===== src/rtl/riscv_muldiv_pkg.sv =====
// Shared encodings for the RV32M multiply/divide execute unit.
package riscv_muldiv_pkg;

  localparam logic [6:0] OPCODE_OP     = 7'b0110011;
  localparam logic [6:0] FUNCT7_MULDIV = 7'b0000001;

  localparam logic [2:0] FUNCT3_MUL    = 3'b000;
  localparam logic [2:0] FUNCT3_MULH   = 3'b001;
  localparam logic [2:0] FUNCT3_MULHSU = 3'b010;
  localparam logic [2:0] FUNCT3_MULHU  = 3'b011;
  localparam logic [2:0] FUNCT3_DIV    = 3'b100;
  localparam logic [2:0] FUNCT3_DIVU   = 3'b101;
  localparam logic [2:0] FUNCT3_REM    = 3'b110;
  localparam logic [2:0] FUNCT3_REMU   = 3'b111;

  typedef enum logic [1:0] {
    StIdle = 2'd0,
    StPrep = 2'd1,
    StCalc = 2'd2,
    StDone = 2'd3
  } muldiv_state_e;

endpackage


===== src/rtl/muldiv_prep.sv =====
// Operand magnitudes, result signs and divide special cases for the PREP cycle.
module muldiv_prep
  import riscv_muldiv_pkg::*;
#(
  parameter int unsigned XLEN = 32
) (
  input  logic [2:0]      funct3,
  input  logic [XLEN-1:0] a,
  input  logic [XLEN-1:0] b,
  output logic [XLEN-1:0] mag_a,
  output logic [XLEN-1:0] mag_b,
  output logic            res_neg,
  output logic            rem_neg,
  output logic            special,
  output logic [XLEN-1:0] special_result
);

  logic is_div, a_signed, b_signed, a_neg, b_neg, div_zero, ovf;

  always_comb begin
    is_div   = funct3[2];
    // Signed divides have funct3[0] clear; MULHSU only sign-extends rs1.
    a_signed = is_div ? ~funct3[0] : (funct3 == FUNCT3_MULH || funct3 == FUNCT3_MULHSU);
    b_signed = is_div ? ~funct3[0] : (funct3 == FUNCT3_MULH);
    a_neg    = a_signed & a[XLEN-1];
    b_neg    = b_signed & b[XLEN-1];
    mag_a    = a_neg ? -a : a;
    mag_b    = b_neg ? -b : b;
    res_neg  = a_neg ^ b_neg;
    rem_neg  = is_div & a_neg;

    div_zero = is_div && (b == '0);
    ovf      = is_div && a_signed && (a == {1'b1, {(XLEN-1){1'b0}}}) && (b == '1);
    special  = div_zero | ovf;

    special_result = '0;
    if (div_zero) begin
      special_result = funct3[1] ? a : '1;
    end else if (ovf) begin
      special_result = funct3[1] ? '0 : a;
    end
  end

endmodule


===== src/rtl/execute_muldiv_unit.sv =====
// Iterative RV32M unit: shift-add multiply and restoring divide, one bit per CALC cycle.
module execute_muldiv_unit
  import riscv_muldiv_pkg::*;
#(
  parameter int unsigned XLEN       = 32,
  parameter int unsigned ITERATIONS = 32
) (
  input  logic            clk_i,
  input  logic            reset_i,
  input  logic            start_i,
  input  logic [2:0]      funct3_i,
  input  logic [XLEN-1:0] operand_a_i,
  input  logic [XLEN-1:0] operand_b_i,
  input  logic [4:0]      rd_i,
  input  logic            flush_i,
  output logic            busy_o,
  output logic            stall_o,
  output logic            done_o,
  output logic [XLEN-1:0] result_o,
  output logic [4:0]      rd_o
);

  localparam int unsigned CntW = $clog2(ITERATIONS);

  muldiv_state_e   state_q;
  logic [2:0]      funct3_q;
  logic [4:0]      rd_q, rd_out_q;
  logic [XLEN-1:0] a_q, b_q, d_q, result_q;
  logic [2*XLEN-1:0] acc_q;
  logic [XLEN:0]   rem_q;
  logic [CntW-1:0] cnt_q;
  logic            res_neg_q, rem_neg_q, done_q;

  logic [XLEN-1:0] mag_a, mag_b, special_result;
  logic            res_neg, rem_neg, special;

  muldiv_prep #(
    .XLEN(XLEN)
  ) u_prep (
    .funct3        (funct3_q),
    .a             (a_q),
    .b             (b_q),
    .mag_a         (mag_a),
    .mag_b         (mag_b),
    .res_neg       (res_neg),
    .rem_neg       (rem_neg),
    .special       (special),
    .special_result(special_result)
  );

  // Multiply: multiplier sits in acc low half and shifts out as the product shifts in.
  // Divide: acc low half holds dividend bits shifting into the quotient.
  logic [XLEN:0]     mul_sum, div_shift, div_trial, rem_step;
  logic [2*XLEN-1:0] acc_step, prod;
  logic [XLEN-1:0]   quot, remd, final_result;

  always_comb begin
    mul_sum   = {1'b0, acc_q[2*XLEN-1:XLEN]} + (acc_q[0] ? {1'b0, d_q} : '0);
    div_shift = {rem_q[XLEN-1:0], acc_q[XLEN-1]};
    div_trial = div_shift - {1'b0, d_q};
    if (funct3_q[2]) begin
      acc_step = {acc_q[2*XLEN-1:XLEN], acc_q[XLEN-2:0], ~div_trial[XLEN]};
      rem_step = div_trial[XLEN] ? div_shift : div_trial;
    end else begin
      acc_step = {mul_sum, acc_q[XLEN-1:1]};
      rem_step = rem_q;
    end

    prod = res_neg_q ? -acc_step : acc_step;
    quot = res_neg_q ? -acc_step[XLEN-1:0] : acc_step[XLEN-1:0];
    remd = rem_neg_q ? -rem_step[XLEN-1:0] : rem_step[XLEN-1:0];
    case (funct3_q)
      FUNCT3_MUL:                               final_result = prod[XLEN-1:0];
      FUNCT3_MULH, FUNCT3_MULHSU, FUNCT3_MULHU: final_result = prod[2*XLEN-1:XLEN];
      FUNCT3_DIV, FUNCT3_DIVU:                  final_result = quot;
      default:                                  final_result = remd;
    endcase
  end

  always_ff @(posedge clk_i) begin
    if (reset_i) begin
      state_q   <= StIdle;
      funct3_q  <= '0;
      rd_q      <= '0;
      a_q       <= '0;
      b_q       <= '0;
      d_q       <= '0;
      acc_q     <= '0;
      rem_q     <= '0;
      cnt_q     <= '0;
      res_neg_q <= 1'b0;
      rem_neg_q <= 1'b0;
      done_q    <= 1'b0;
      result_q  <= '0;
      rd_out_q  <= '0;
    end else if (flush_i) begin
      state_q <= StIdle;
      done_q  <= 1'b0;
    end else begin
      done_q <= 1'b0;
      unique case (state_q)
        StIdle: begin
          if (start_i) begin
            funct3_q <= funct3_i;
            rd_q     <= rd_i;
            a_q      <= operand_a_i;
            b_q      <= operand_b_i;
            state_q  <= StPrep;
          end
        end
        StPrep: begin
          if (special) begin
            result_q <= special_result;
            rd_out_q <= rd_q;
            done_q   <= 1'b1;
            state_q  <= StDone;
          end else begin
            d_q       <= funct3_q[2] ? mag_b : mag_a;
            acc_q     <= {{XLEN{1'b0}}, funct3_q[2] ? mag_a : mag_b};
            rem_q     <= '0;
            res_neg_q <= res_neg;
            rem_neg_q <= rem_neg;
            cnt_q     <= '0;
            state_q   <= StCalc;
          end
        end
        StCalc: begin
          acc_q <= acc_step;
          rem_q <= rem_step;
          cnt_q <= cnt_q + 1'b1;
          if (cnt_q == CntW'(ITERATIONS - 1)) begin
            result_q <= final_result;
            rd_out_q <= rd_q;
            done_q   <= 1'b1;
            state_q  <= StDone;
          end
        end
        StDone:  state_q <= StIdle;
        default: state_q <= StIdle;
      endcase
    end
  end

  assign busy_o   = (state_q != StIdle);
  assign stall_o  = ((state_q == StIdle) && start_i) || (state_q == StPrep) || (state_q == StCalc);
  assign done_o   = done_q;
  assign result_o = result_q;
  assign rd_o     = rd_out_q;

endmodule

===== config.mk =====
export PLATFORM = asap7
export DESIGN_NAME = execute_muldiv_unit
export DESIGN_NICKNAME = d
export VERILOG_FILES = /design/src/rtl/riscv_muldiv_pkg.sv /design/src/rtl/muldiv_prep.sv /design/src/rtl/execute_muldiv_unit.sv
export SDC_FILE = /design/constraint.sdc
export NUM_CORES = 1
export LEC_CHECK = 0
export CAP_MARGIN = 15
export CELL_PAD_IN_SITES_DETAIL_PLACEMENT = 2
export CELL_PAD_IN_SITES_GLOBAL_PLACEMENT = 2
export CORE_ASPECT_RATIO = 1.75
export CORE_UTILIZATION = 40
export CORNER = TC
export CTS_CLUSTER_DIAMETER = 15
export DETAILED_ROUTE_END_ITERATION = 16
export DONT_BUFFER_PORTS = 1
export GPL_ROUTABILITY_DRIVEN = 0
export PLACE_DENSITY_LB_ADDON = 0.1
export SYNTH_ARGS = -nofsm -noshare
export SYNTH_HDL_FRONTEND = slang
export SYNTH_SLANG_ARGS = --single-unit

===== constraint.sdc =====
# times in ps, capacitances in fF
create_clock -name clk_i -period 800 [get_ports clk_i]
set_input_delay 240 -clock clk_i [delete_from_list [all_inputs] [get_ports clk_i]]
set_output_delay 240 -clock clk_i [all_outputs]
set_load 1 [all_outputs]

===== asap7_excerpts/config.mk =====
# Excerpt of asap7/config.mk
# The design's config.mk overrides what is set with ?=.
export DONT_USE_CELLS          = *x1p*_ASAP7* *xp*_ASAP7*
export DONT_USE_CELLS          += SDF* ICG*
export MIN_ROUTING_LAYER       ?= M2
export MIN_CLK_ROUTING_LAYER   ?= M4
export MAX_ROUTING_LAYER       ?= M7

===== asap7_excerpts/tech.lef =====
# Excerpt of asap7/lef/asap7_tech_1x_201209.lef
LAYER M1
  TYPE ROUTING ;
  DIRECTION VERTICAL ;
  PITCH 0.036 ;
  WIDTH 0.018 ;
END M1
LAYER M2
  TYPE ROUTING ;
  DIRECTION HORIZONTAL ;
  WIDTH 0.018 ;
  PITCH 0.045 0.036 ;
END M2
LAYER M3
  TYPE ROUTING ;
  DIRECTION VERTICAL ;
  PITCH 0.036 ;
  WIDTH 0.018 ;
END M3
LAYER M4
  TYPE ROUTING ;
  DIRECTION HORIZONTAL ;
  PITCH 0.048 ;
  WIDTH 0.024 ;
END M4
LAYER M5
  TYPE ROUTING ;
  DIRECTION VERTICAL ;
  PITCH 0.048 ;
  WIDTH 0.024 ;
END M5
LAYER M6
  TYPE ROUTING ;
  DIRECTION HORIZONTAL ;
  PITCH 0.064 ;
  WIDTH 0.032 ;
END M6
LAYER M7
  TYPE ROUTING ;
  DIRECTION VERTICAL ;
  PITCH 0.064 ;
  WIDTH 0.032 ;
  TYPE ROUTING ;
  DIRECTION VERTICAL ;
END M7
# Excerpt of asap7/lef/asap7sc7p5t_28_R_1x_220121a.lef
SITE asap7sc7p5t
  CLASS CORE ;
  SIZE 0.054 BY 0.270 ;
END asap7sc7p5t

===== asap7_excerpts/setRC.tcl =====
# Excerpt of asap7/setRC.tcl
# Resistance in kohm and capacitance in fF, per um of wire. Final timing uses extracted values instead.
set_layer_rc -layer M2 -resistance 4.62311E-02 -capacitance 1.84542E-01
set_layer_rc -layer M3 -resistance 3.63251E-02 -capacitance 1.53955E-01
set_layer_rc -layer M4 -resistance 2.03083E-02 -capacitance 1.89434E-01
set_layer_rc -layer M5 -resistance 1.93005E-02 -capacitance 1.71593E-01
set_layer_rc -layer M6 -resistance 1.18619E-02 -capacitance 1.76146E-01
set_layer_rc -layer M7 -resistance 1.25311E-02 -capacitance 1.47030E-01
set_wire_rc -signal -resistance 3.23151E-02 -capacitance 1.73323E-01
set_wire_rc -clock -resistance 5.13971E-02 -capacitance 1.44549E-01

===== asap7_excerpts/cells.lib =====
/* Excerpt of the cell library that the flow read, with its values unchanged. It holds, for a
   selection of cell families, the type with the most instances after synthesis of run 1. Some cells
   of the worst setup path after synthesis of run 1 are included. Some of that path's arcs have
   their delay table, in full. Where several tables fit an arc's edges, the slowest sets its delay;
   tables that set no delay on this path are left out. Further tables are examples, with their first
   few index points only. All files have the units and conditions of the first. Everything else is
   left out. */
/* asap7/lib/NLDM/asap7sc7p5t_AO_RVT_TT_nldm_211120.lib.gz */
library (asap7sc7p5t_AO_RVT_TT_nldm_211120) {
  delay_model : table_lookup;
  capacitive_load_unit (1,ff);
  leakage_power_unit : "1pW";
  time_unit : "1ps";
  voltage_unit : "1V";
  input_threshold_pct_fall : 50;
  input_threshold_pct_rise : 50;
  nom_temperature : 25;
  nom_voltage : 0.7;
  output_threshold_pct_fall : 50;
  output_threshold_pct_rise : 50;
  slew_lower_threshold_pct_fall : 10;
  slew_lower_threshold_pct_rise : 10;
  slew_upper_threshold_pct_fall : 90;
  slew_upper_threshold_pct_rise : 90;
  operating_conditions (PVT_0P7V_25C) {
    process : 1;
    temperature : 25;
    voltage : 0.7;
  }
  cell (AO21x1_ASAP7_75t_R) {
    area : 0.08748;
    leakage_power () {
      value : 121.333;
    }
    pin (Y) {
      direction : output;
      function : "(A1 * A2) + (B)";
      max_capacitance : 46.08;
    }
    pin (A1) {
      direction : input;
      capacitance : 0.556025;
    }
    pin (A2) {
      direction : input;
      capacitance : 0.57002;
    }
    pin (B) {
      direction : input;
      capacitance : 0.570737;
    }
  }
}
/* asap7/lib/NLDM/asap7sc7p5t_SEQ_RVT_TT_nldm_220123.lib */
library (asap7sc7p5t_SEQ_RVT_TT_nldm_220123) {
  power_lut_template (passive_power_template_7x1) {
    variable_1 : input_transition_time;
  }
  cell (DFFHQNx1_ASAP7_75t_R) {
    area : 0.2916;
    leakage_power () {
      value : 229.737;
    }
    pin (QN) {
      direction : output;
      function : "IQN";
      max_capacitance : 46.08;
    }
    pin (CLK) {
      direction : input;
      capacitance : 0.474736;
      internal_power () {
        when : "(!D * !QN)";
        fall_power (passive_power_template_7x1) {
          index_1 ("5, 10");
          values ( \
            "0.573837, 0.570405" \
          );
        }
      }
    }
    pin (D) {
      direction : input;
      capacitance : 0.558822;
    }
    ff (IQN,IQNN) {
      clocked_on : "CLK";
      next_state : "!D";
    }
  }
}
/* asap7/lib/NLDM/asap7sc7p5t_SIMPLE_RVT_TT_nldm_211120.lib.gz */
library (asap7sc7p5t_SIMPLE_RVT_TT_nldm_211120) {
  lu_table_template (delay_template_7x7_x1) {
    variable_1 : input_net_transition;
    variable_2 : total_output_net_capacitance;
  }
  cell (AND2x2_ASAP7_75t_R) {
    area : 0.08748;
    leakage_power () {
      value : 149.786;
    }
    pin (Y) {
      direction : output;
      function : "(A * B)";
      max_capacitance : 92.16;
      timing () {
        related_pin : "A";
        timing_sense : positive_unate;
        timing_type : combinational;
        cell_fall (delay_template_7x7_x1) {
          index_1 ("5, 10, 20, 40, 80, 160, 320");
          index_2 ("1.44, 2.88, 5.76, 11.52, 23.04, 46.08, 92.16");
          values ( \
            "19.9919, 23.1239, 28.4419, 38.1415, 57.0317, 94.551, 169.473", \
            "21.725, 24.9537, 30.1952, 40.002, 58.8645, 96.4032, 171.287", \
            "25.4196, 28.5315, 33.8085, 43.554, 62.4467, 99.9708, 174.893", \
            "32.0602, 35.2617, 40.5906, 50.3558, 69.2527, 106.786, 181.715", \
            "42.0096, 45.4473, 51.0381, 60.9304, 79.8153, 117.313, 192.227", \
            "56.0245, 59.8294, 65.762, 75.786, 94.7709, 132.358, 207.182", \
            "75.3548, 79.7091, 86.2756, 96.7841, 115.751, 153.2, 228.1" \
          );
        }
      }
    }
    pin (A) {
      direction : input;
      capacitance : 0.483326;
    }
    pin (B) {
      direction : input;
      capacitance : 0.526322;
    }
  }
  cell (MAJx2_ASAP7_75t_R) {
    area : 0.13122;
    pin (Y) {
      direction : output;
      function : "(A * B) + (A * C) + (B * C)";
      max_capacitance : 92.16;
      timing () {
        related_pin : "C";
        timing_sense : positive_unate;
        timing_type : combinational;
        when : "(A * !B)";
        cell_rise (delay_template_7x7_x1) {
          index_1 ("5, 10, 20, 40, 80, 160, 320");
          index_2 ("1.44, 2.88, 5.76, 11.52, 23.04, 46.08, 92.16");
          values ( \
            "22.9437, 26.6765, 33.106, 44.9311, 67.9225, 113.582, 204.757", \
            "24.3646, 28.1007, 34.5283, 46.3576, 69.3448, 115.006, 206.182", \
            "26.8897, 30.6036, 37.0249, 48.8453, 71.8371, 117.537, 208.707", \
            "31.1481, 34.9184, 41.3826, 53.2347, 76.2243, 121.9, 213.066", \
            "37.4861, 41.3613, 47.9161, 59.87, 82.9479, 128.662, 219.829", \
            "46.2544, 50.3454, 57.1194, 69.1703, 92.2854, 138.115, 229.366", \
            "57.2679, 61.8176, 69.0016, 81.2932, 104.368, 150.214, 241.367" \
          );
        }
      }
    }
    pin (A) {
      direction : input;
      capacitance : 0.597618;
    }
    pin (B) {
      direction : input;
      capacitance : 1.12771;
    }
    pin (C) {
      direction : input;
      capacitance : 0.95901;
    }
  }
}

== Word level (Yosys, flattened, before mapping) ==
Index checks and enable logic that the tools add are counted.

* Bits of input ports: 76
* Logic and storage cells: 104
* Register bits after elaboration: 247
* Output and inout port bits: 40

* Add/sub/neg operators: 8
* Reduce and logical (&&, ||, !) cells: 21
* Bitwise logic cells: 9
* Muxes and demuxes: 37
* Equality and inequality tests: 15

{| class="wikitable"
|+ Operators by type and width
! cell !! number
|-
| two-way mux 32 bit || 16
|-
| two-way mux 64 bit || 3
|-
| negator 32 bit || 4
|-
| case mux 32 bit (2 select lines) || 2
|-
| case mux 64 bit (2 select lines) || 1
|-
| case mux 32 bit (3 select lines) || 1
|-
| equality test 32 bit (second input constant) || 2
|-
| negator 64 bit || 1
|-
| adder 32 x 32 -> 33 bit || 1
|-
| subtractor 33 x 32 -> 33 bit || 1
|-
| zero test 32 bit || 1
|-
| case mux 5 bit (2 select lines) || 2
|-
| two-way mux 5 bit || 3
|-
| AND reduction 3 bit || 3
|-
| != test 2 bit (second input constant) || 4
|-
| case mux 2 bit (4 select lines) || 1
|-
| equality test 3 x 2 -> 1 bit (second input constant) || 2
|-
| equality test 3 bit (second input constant) || 2
|-
| adder 5 x 1 -> 5 bit (second input constant) || 1
|-
| equality test 5 bit (second input constant) || 1
|-
| logical AND 1 bit || 5
|-
| two-way mux 1 bit || 5
|-
| equality test 2 bit (second input constant) || 2
|-
| two-way mux 2 bit || 2
|-
| 15 further kinds || 24
|}

== Logic depth before layout (Yosys ltp) ==
Gate-level depths: netlist of run 1.

* Depth in word-level cells: 10
* Gate-level depth with buffers: 20
* Depth with buffers taken out: 16

== By module ==
A second synthesis of run 1 with hierarchy kept.

* Cells, all modules: 3215
* Area, all modules: 377.564 µm²

{| class="wikitable"
|+ Modules (own cells, without submodules)
! module !! instances !! cells an instance !! area an instance (µm²) !! sequential area each (µm²)
|-
| execute_muldiv_unit || 1 || 2959 || 347.733 || 72.025
|-
| muldiv_prep || 1 || 256 || 29.831 || 0.000
|}

== Worst setup path before layout of run 1 ==
OpenSTA, ideal clock, no wires.

* Path kind: flip-flop to flip-flop
* From: reg d_q[0]
* To: reg result_q[29], in the netlist result_o[29]
* Path buffers: 4
* Setup slack: 173.4 ps
* Clock period less this slack: 626.6 ps
* Data required time: 780.3 ps
* Library setup time: 19.7 ps
* Arrival time: 606.8 ps
* Stages on the path, launching flop included: 21
* Cell sequence: DFFHQNx1 > BUFx2 > INVx1 > AND2x2 > FAx1 > MAJx2 > MAJx2 > AO21x1 > AOI21x1 > OA21x2 > BUFx6f > BUFx12f > AO21x1 > NAND3x1 > AND4x2 > BUFx6f > AND4x2 > AO31x2 > AND3x4 > AND3x1 > OA31x2

* Longest elaborated chain between the ends: 8
* Elaborated cells between the ends (all ways): 16
* Those cells by class: add/sub (5); mux (10); bitwise (1)

{| class="wikitable"
|+ RTL lines
! item !! RTL line !! RTL
|-
| from (decl) || execute_muldiv_unit.sv:28 || <nowiki>logic [XLEN-1:0] a_q, b_q, d_q, result_q;</nowiki>
|-
| from (signal assigned) || execute_muldiv_unit.sv:118 || <nowiki>d_q <= funct3_q[2] ? mag_b : mag_a;</nowiki>
|-
| two-way mux 32 bit or subtractor 33 x 32 -> 33 bit (tied branches) || execute_muldiv_unit.sv:58, execute_muldiv_unit.sv:60 ||
|-
| adder 32 x 32 -> 33 bit, or another cell as far along || execute_muldiv_unit.sv:58 || <nowiki>mul_sum = {1'b0, acc_q[2*XLEN-1:XLEN]} + (acc_q[0] ? {1'b0, d_q} : '0);</nowiki>
|-
| two-way mux 64 bit or two-way mux 32 bit (tied branches) || execute_muldiv_unit.sv:61 || <nowiki>if (funct3_q[2]) begin</nowiki>
|-
| negator 64 bit, or another cell as far along || execute_muldiv_unit.sv:69 || <nowiki>prod = res_neg_q ? -acc_step : acc_step;</nowiki>
|-
| two-way mux 64 bit, or another cell as far along || execute_muldiv_unit.sv:69 ||
|-
| case mux 32 bit (3 select lines) * || execute_muldiv_unit.sv:72 || <nowiki>case (funct3_q)</nowiki>
|-
| two-way mux 32 bit * || execute_muldiv_unit.sv:131 || <nowiki>if (cnt_q == CntW'(ITERATIONS - 1)) begin</nowiki>
|-
| case mux 32 bit (2 select lines) * || execute_muldiv_unit.sv:101 || <nowiki>unique case (state_q)</nowiki>
|-
| to (signal assigned) || execute_muldiv_unit.sv:113 || <nowiki>result_q <= special_result;</nowiki>
|-
| to (signal assigned) || execute_muldiv_unit.sv:132 || <nowiki>result_q <= final_result;</nowiki>
|-
| to (decl) || execute_muldiv_unit.sv:28 ||
|}

Mark *: on every way between the ends. The rest lies on a longest branch, timed or not. The select of a mux whose other input is x is not followed.
A chain may end at the register's enable or synchronous reset.

== Final worst setup path of run 1 ==
* From: reg rem_q[0]
* To: reg result_q[28], in the netlist result_o[28]

* Longest elaborated chain between the ends: 8
* Elaborated cells between the ends (all ways): 14
* Those cells by class: add/sub (4); mux (9); bitwise (1)

{| class="wikitable"
|+ RTL lines
! item !! RTL line !! RTL
|-
| from (decl) || execute_muldiv_unit.sv:30 || <nowiki>logic [XLEN:0] rem_q;</nowiki>
|-
| from (signal assigned) || execute_muldiv_unit.sv:129 || <nowiki>rem_q <= rem_step;</nowiki>
|-
| subtractor 33 x 32 -> 33 bit || execute_muldiv_unit.sv:60 || <nowiki>div_trial = div_shift - {1'b0, d_q};</nowiki>
|-
| NOT 1 bit or two-way mux 32 bit (tied branches) || execute_muldiv_unit.sv:62, execute_muldiv_unit.sv:63 ||
|-
| two-way mux 64 bit or two-way mux 32 bit (tied branches) || execute_muldiv_unit.sv:61 ||
|-
| negator 64 bit, or another cell as far along || execute_muldiv_unit.sv:69 ||
|-
| two-way mux 64 bit, or another cell as far along || execute_muldiv_unit.sv:69 ||
|-
| case mux 32 bit (3 select lines) * || execute_muldiv_unit.sv:72 ||
|-
| two-way mux 32 bit * || execute_muldiv_unit.sv:131 ||
|-
| case mux 32 bit (2 select lines) * || execute_muldiv_unit.sv:101 ||
|}

Marks and branches as above.

== Use of the excerpt's cells after synthesis of run 1 ==
{| class="wikitable"
|+ Cells by type
! cell type !! number !! area (µm²)
|-
| AO21x1 || 280 || 24.494
|-
| AND2x2 || 263 || 23.007
|-
| DFFHQNx1 || 247 || 72.025
|-
| MAJx2 || 18 || 2.362
|-
| types not in the excerpt (56) || 2492 || 271.946
|-
| all cells || 3300 || 393.835
|}

== Worst setup path after synthesis of run 1, arc by arc ==
OpenSTA, ideal clock, no wires.

* Path kind: flip-flop to flip-flop
* Launch clock arrival: 0.0 ps

{| class="wikitable"
|+ Arc by arc
! cell type !! timing arc !! edge in and out !! slew at the input (ps) !! load capacitance (fF) !! arc delay (ps)
|-
| DFFHQNx1 || CLK->QN || rise->rise || 0.0 || 0.53 || 43.9
|-
| BUFx2 || A->Y || rise->rise || 16.1 || 7.18 || 33.2
|-
| INVx1 || A->Y || rise->fall || 35.1 || 1.49 || 16.9
|-
| AND2x2 || A->Y || fall->fall || 18.5 || 1.49 || 25.0
|-
| FAx1 || CI->CON || fall->rise || 10.3 || 1.93 || 29.9
|-
| MAJx2 || C->Y || rise->rise || 55.2 || 1.91 || 34.8
|-
| MAJx2 || C->Y || rise->rise || 15.2 || 1.50 || 25.8
|-
| AO21x1 || A1->Y || rise->rise || 13.8 || 4.40 || 34.1
|-
| AOI21x1 || A1->Y || rise->fall || 42.1 || 2.77 || 25.0
|-
| OA21x2 || A1->Y || fall->fall || 29.3 || 2.67 || 32.7
|-
| BUFx6f || A->Y || fall->fall || 15.7 || 7.52 || 23.1
|-
| BUFx12f || A->Y || fall->fall || 13.3 || 5.50 || 19.2
|-
| AO21x1 || B->Y || fall->fall || 8.4 || 1.75 || 25.8
|-
| NAND3x1 || B->Y || fall->rise || 16.5 || 2.07 || 21.9
|-
| AND4x2 || C->Y || rise->rise || 31.5 || 2.24 || 42.9
|-
| BUFx6f || A->Y || rise->rise || 20.6 || 6.42 || 22.8
|-
| AND4x2 || B->Y || rise->rise || 13.9 || 2.11 || 38.4
|-
| AO31x2 || A1->Y || rise->rise || 20.0 || 3.26 || 29.4
|-
| AND3x4 || B->Y || rise->rise || 21.2 || 1.73 || 29.7
|-
| AND3x1 || C->Y || rise->rise || 12.0 || 1.06 || 26.4
|-
| OA31x2 || A3->Y || rise->rise || 16.0 || 0.56 || 25.8
|}

* Arrival time: 606.8 ps
* Data required time: 780.3 ps
* Setup slack: 173.4 ps

==> results of run 1 <==
-- registers in the layout, indices dropped and copies added (netlist names) --
register,count
acc_q,64
a_q,32
b_q,32
d_q,32
rem_q,32
result_o,32
cnt_q,5
rd_o,5
rd_q,5
funct3_q,3
state_q,2
done_o,1
rem_neg_q,1
res_neg_q,1
-- stage by stage --
stage / setup WS [ps] / cells / utilization, % / total power [W] / area (um^2)
6_report: 63.79 / 3425 / 40.48 / 0.001166 / 395.5
5_1_grt: 51.76 / 3425 / 40.48 / 0.001190 / 395.5
4_1_cts: 71.89 / 3424 / 40.44 / 0.001165 / 395.1
3_5_place_dp: 79.03 / 3396 / 39.69 / 0.0008484 / 387.8
3_3_place_gp: 85.11 / 3396 / 39.69 / 0.0008440 / 387.8
2_1_floorplan: 173.4 / 3300 / - / 0.0007880 / 393.8
-- how the worst max path moves through the flow --
stage                               start                   endpoint  slack (ps)  cells past startpoint
floorplan             d_q[0]$_SDFFE_PP0P_  result_o[29]$_SDFFE_PP0P_         173                     20
global placement    rem_q[0]$_SDFFE_PP0P_  result_o[28]$_SDFFE_PP0P_          85                     14
detailed placement  rem_q[0]$_SDFFE_PP0P_  result_o[28]$_SDFFE_PP0P_          79                     14
CTS                 rem_q[0]$_SDFFE_PP0P_  result_o[28]$_SDFFE_PP0P_          72                     14
global route        rem_q[0]$_SDFFE_PP0P_  result_o[28]$_SDFFE_PP0P_          52                     14
finish              rem_q[0]$_SDFFE_PP0P_  result_o[28]$_SDFFE_PP0P_          64                     14
-- final cells by class --
type / count / area, um^2 / area share [%]
clock buffer: 22 / 6.284 / 1.589
timing repair buffer: 70 / 7.057 / 1.784
inverter: 145 / 6.430 / 1.626
tap: 306 / 8.923 / 2.256
multi-input combinational: 2629 / 293.7 / 74.26
clock inverter: 6 / 1.021 / 0.2580
sequential: 247 / 72.10 / 18.23
-- placed cells by master, fill, tap and decap left out, types with 9 or more instances in the layout --
cell,instances
OAI22x1,18
BUFx16f,14
INVx1,142
AO31x2,37
OR2x2,75
OR4x1,34
OA31x2,15
AOI22x1,10
AO22x1,33
XOR2x2,92
XNOR2x2,161
AND4x1,66
AND2x2,263
AO21x1,280
DFFHQNx1,244
NOR2x1,167
NOR3x1,29
OAI21x1,45
OR3x1,96
OA21x2,143
BUFx3,61
AO221x1,57
MAJx2,18
OR5x1,13
NAND2x1,245
AOI211x1,57
AND5x1,33
AO211x2,9
AO32x1,60
NAND3x1,17
AND3x1,230
OA211x2,203
AOI21x1,67
-- logic make-up (layout without fill, tap and decap cells) --
| kind of cell | after synthesis | in the layout | synth area share (%) |
|---|---|---|---|
| xor gates and xnor gates | 260 | 260 | 10.61 |
| DFF | 247 | 247 | 18.29 |
| and+or+nand+nor | 1290 | 1290 | 30.80 |
| AOI/OAI and AO/OA | 1060 | 1060 | 32.52 |
| buffers and inverters | 424 | 243 | 7.130 |
| adders and majority gates | 19 | 19 | 0.6516 |
-- critical path, stage by stage, from the launching register on --
cell	delay, ps
DFFHQNx1	86
FAx1	47
MAJx2	41
MAJx2	31
AO21x1	39
AOI21x1	53
OA21x2	41
XNOR2x2	78
OR4x1	64
NAND3x2	32
AND3x1	49
AND5x1	53
AOI211x1	21
OR4x1	47
AO32x1	32
-- routing by layer --
metal | GRT usage [%] | vias to the layer above | share of wire (%) | wire (um)
M2 | 26.03 | 18890 | 31 | 4520
M6 | 0.01100 | 4 | 0.0068 | 1
M3 | 37.63 | 1379 | 58 | 8414
M1 | - | 11580 | - | -
M4 | 2.071 | 256 | 4.9 | 716
M7 | 0.1722 | - | 0.13 | 19
M5 | 6.370 | 4 | 6.5 | 957
-- report_power, final --
part	internal, W	switching (W)	leakage, nW
combinational	0.000189	0.000245	321
clock	0.000171	0.000154	10.6
sequential	0.000383	0.0000236	54.8
total	0.000743	0.000423	387
==> results.txt, run 1 <==
Status: finished clean
Antenna viol nets, final: 0
RSZ-0062 raised after global routing: false
Leak pwr: 386.8 nW
Hold path depth: 2
Area leader, netlist: DFFHQNx1
Clock root buffer master: BUFx8
H-tree Lvls: 1
IO Count: 116
Pins Over Slew Limit: 0
Final nets: 3186
Initial drt markers: 693
Setup TNS: 0 ps
Synth cell types: 60
Vias/cell: 9.378
Worst hold path class: reg2reg
Core Footprint: 977.1 um^2
Reg2reg setup slack: 64 ps
CP max FO: 26
Crit Path Category: reg2reg
Final setup viols: 0
Register bit total from synthesis: 247
Buffers on Ports: 0
Die ar.: 0.001119 mm^2
Synth Flop Type: DFFHQNx1
Hold-fix buffers at CTS: 0
Largest net degree at the start of global routing: 119
Post-CTS Setup Bufs: 0
Netlist Area Pre-Place: 393.8 um^2
Resize count post-CTS: 0
CTS tree: built
Share of the synthesized area in the top cell type: 18.29%
Die height: 43.51 um
Post-synth top cells: AO21x1 (280), AND2x2 (263), DFFHQNx1 (247), BUFx2 (246), NAND2x1 (245)
Asr flop ratio synth: 0%
Clk sink count: 247
Grt total ovfl: 0
Crit path DAT: 819 ps
Skew-Pair Late Insertion Delay: 94 ps
Die extent in x: 25.72 um
DR pass1 iterations: 4
Req. time, crit path: 883 ps
Worst clock skew: 10.83 ps
Avg Cell Area, Syn: 0.1193 um^2
Share of layout cells above drive strength 1: 37.29%
Top post-synthesis cells by area: DFFHQNx1 (18%), XNOR2x2 (6.6%), AO21x1 (6.2%)
R2r endpoint: result_o[28]$_SDFFE_PP0P_
Period utilization: 92.03%
Sequential element share of the synthesized area: 18.29%
Fill cells: 5999
Routed WL: 14630 um
Reg2reg path depth: 14
Clock buffer count from CTS: 16
# diodes: 0
First-pass GRT wire length: 20340 um
Clock buffer depth: 3
Critical Path Sink Type: flip-flop
Post-synth net total: 3377
FP Rows: 153
Vias in the first global route: 30170
Max-cap violations: 0
Peak supply drop: 1.446 mV
Final min period: 736.2 ps
Max Clk Rate: 1358 MHz
Clock slew at reported path FFs: 19 ps
Post-DP HPWL: 11660 um
Hold slack: 68.72 ps
Area Overhead vs Synth: 0.4332%
Final hold violation count: 0
Ys Warns: 1
WL/cell: 4.272 um
P per Cell Area: 2949 mW/mm^2
Starting Density: 40.31%
Most common cell in the netlist: AO21x1
Slew headroom: 0.8852%
Hold EP: result_o[21]$_SDFFE_PP0P_
Worst slew pin tran: 317.2 ps
Vias: 32120
Total GRT Usage: 15.12%
Worst reg2reg startpoint: rem_q[0]$_SDFFE_PP0P_
Residual DRC count: 0
Startpoint types: flip-flop
Mapped Cells: 3300
Critical hold path startpoint: result_o[21]$_SDFFE_PP0P_
(Power assumes the default switching activity.)
==> run 2, diff against run 1 <==
--- a/config.mk
+++ b/config.mk
@@ -6,8 +6,6 @@
 export NUM_CORES = 1
 export LEC_CHECK = 0
 export CAP_MARGIN = 15
-export CELL_PAD_IN_SITES_DETAIL_PLACEMENT = 2
-export CELL_PAD_IN_SITES_GLOBAL_PLACEMENT = 2
 export CORE_ASPECT_RATIO = 1.75
 export CORE_UTILIZATION = 40
 export CORNER = TC
@@ -15,7 +13,6 @@
 export DETAILED_ROUTE_END_ITERATION = 16
 export DONT_BUFFER_PORTS = 1
 export GPL_ROUTABILITY_DRIVEN = 0
-export PLACE_DENSITY_LB_ADDON = 0.1
 export SYNTH_ARGS = -nofsm -noshare
 export SYNTH_HDL_FRONTEND = slang
 export SYNTH_SLANG_ARGS = --single-unit
==> results.txt, run 2 (synthesized netlist as in run 1, its figures left out) <==
Status: finished clean
Leak pwr: 387.1 nW (about the same)
Routed WL: 12920 um (-12%)
Vias in the first global route: 27730 (-8.1%)
Largest stage delay, worst path: 83 ps (-3 ps)
M3 wire length: 7298 um (-13%)
Final hold violation count: 0 (unchanged)
CTS tree: built
Share of layout cells above drive strength 1: 37.31% (about the same)
Starting Density: 40.31% (unchanged)
Final Core Density: 40.47% (about the same)
Placed Cells: 3400 (+0.12%)
Clk sink count: 247 (unchanged)
Commonest non-fill, non-tap cells in the layout: AO21x1 (280), AND2x2 (263), NAND2x1 (245), DFFHQNx1 (244), AND3x1 (230)
CP max FO: 26 (unchanged)
Buffers on Ports: 0 (unchanged)
M4 Wirelength: 878 um (+23%)
P per Cell Area: 2897 mW/mm^2 (-1.7%)
Area Overhead vs Synth: 0.3923% (about the same)
Pre-CTS setup slack: 93.27 ps (+14.24 ps)
Clock buffer count from CTS: 15 (-1)
Largest net degree at the start of global routing: 120 (+0.84%)
H-tree Lvls: 1 (unchanged)
Resize count post-CTS: 0 (unchanged)
Max Clk Rate: 1378 MHz (+1.4%)
Crit path DAT: 811 ps (-8 ps)
Critical Path Sink Type: flip-flop
Hold-fix buffers at CTS: 0 (unchanged)
Req. time, crit path: 885 ps (+3 ps)
Core Footprint: 977.1 um^2 (unchanged)
Antenna viol nets, final: 0 (unchanged)
Pins Over Slew Limit: 0 (unchanged)
Final nets: 3189 (+0.094%)
Die ar.: 0.001119 mm^2 (unchanged)
M2 WL: 3687 um (-18%)
Biggest register: acc_q
WL/cell: 3.770 um (-12%)
CP bufs+invs: 1 (+1)
Skew-Pair Late Insertion Delay: 92 ps (-2 ps)
Startpoint types: flip-flop
Setup TNS: 0 ps (unchanged)
First-pass GRT wire length: 17910 um (-12%)
Crit path cell chain: XNOR2x1, AND2x4, AND4x1, AND3x1, NAND3x2, OAI21x1, BUFx6f, AND3x1, OR4x1, AND4x2, AND5x1, AO31x2, XNOR2x2, AO21x1, AO32x1
Worst hold path class: reg2reg
Leading cell type in the layout, fill and taps excluded: AO21x1
FP Rows: 153 (unchanged)
Post-DP HPWL: 10130 um (-13%)
Crit Path Category: reg2reg
Period utilization: 90.74% (-1.3 points)
Slew headroom: 15.81% (+15 points)
RSZ-0062 raised after global routing: false
Initial drt markers: 766 (+11%)
Worst clock skew: 10.94 ps (+0.1020 ps)
Peak supply drop: 1.510 mV (+4.4%)
Grt total ovfl: 0 (unchanged)
Max-cap violations: 0 (unchanged)
Slowest cell on the critical path: DFFHQNx1
Vias/cell: 9.341 (-0.39%)
Clock buffer depth: 3 (unchanged)
Hold slack: 67.96 ps (-0.7650 ps)
Final min period: 725.9 ps (-10.30 ps)
Die extent in x: 25.72 um (unchanged)
Clock slew at reported path FFs: 21 ps (+2 ps)
Total GRT Usage: 13.22% (-1.9 points)
Residual DRC count: 0 (unchanged)
Vias: 32000 (-0.36%)
Non-Filler Instances: 3426 (+0.029%)
Most frequent CP cell: AND3x1
Final setup margin: 74.09 ps (+10.30 ps)
Final setup viols: 0 (unchanged)
DR pass1 iterations: 6 (+2)
IO Count: 116 (unchanged)
Number of flip-flops in the largest register: 64 (unchanged)
Post-CTS Setup Bufs: 0 (unchanged)
Clock root buffer master: BUFx8
Worst slew pin tran: 269.4 ps (-47.75 ps)
Largest delay share family, worst path: simple AND/OR/NAND/NOR gates
# diodes: 0 (unchanged)
Die height: 43.51 um (unchanged)
run 2: report_power, final:
| group | switching (W) | internal [W] | leakage [nW] |
|---|---|---|---|
| clock | 0.000151 | 0.000162 | 9.93 |
| sequential | 0.0000230 | 0.000382 | 54.8 |
| combinational | 0.000237 | 0.000190 | 322 |
run 2: final timing paths:
path                        startpoint                   endpoint  slack (ps)  depth (start not counted)
min          result_o[21]$_SDFFE_PP0P_  result_o[21]$_SDFFE_PP0P_          68                          2
max               d_q[29]$_SDFFE_PP0P_  result_o[23]$_SDFFE_PP0P_          74                         15
min reg2reg  result_o[21]$_SDFFE_PP0P_  result_o[21]$_SDFFE_PP0P_          68                          2
max reg2reg       d_q[29]$_SDFFE_PP0P_  result_o[23]$_SDFFE_PP0P_          74                         15
run 2: layout make-up:
cell class / instances / area [um^2]
fillers: 4987 / 581.7
multi-input cells: 2629 / 293.7
flip-flops and latches: 247 / 72.10
well taps: 306 / 8.923
repair buffers: 74 / 7.582
inverters: 145 / 6.430
clock buffers: 22 / 6.007
clock inverters: 3 / 0.6124
run 2: metal layers:
layer	global-route usage, %	vias to the layer above	part of all wire (%)
M7	0	-	0
M6	0	0	0
M5	7.032	2	8.1
M4	1.986	330	6.8
M3	32.18	1853	56
M2	22.24	18230	29
M1	-	11590	-
run 2: stage by stage:
stage / power, W / cell area [um^2]
final: 0.001145 / 395.4
after global routing: 0.001166 / 395.4
after CTS: 0.001140 / 394.9
after detailed placement: 0.0008384 / 388.3
after global placement: 0.0008381 / 388.3
after floorplan: 0.0007880 / 393.8
run 2: worst min-delay path, cell delays in order (launching register included):
cell	delay [ps]
DFFHQNx1	56
NAND2x1	11
AND4x1	16
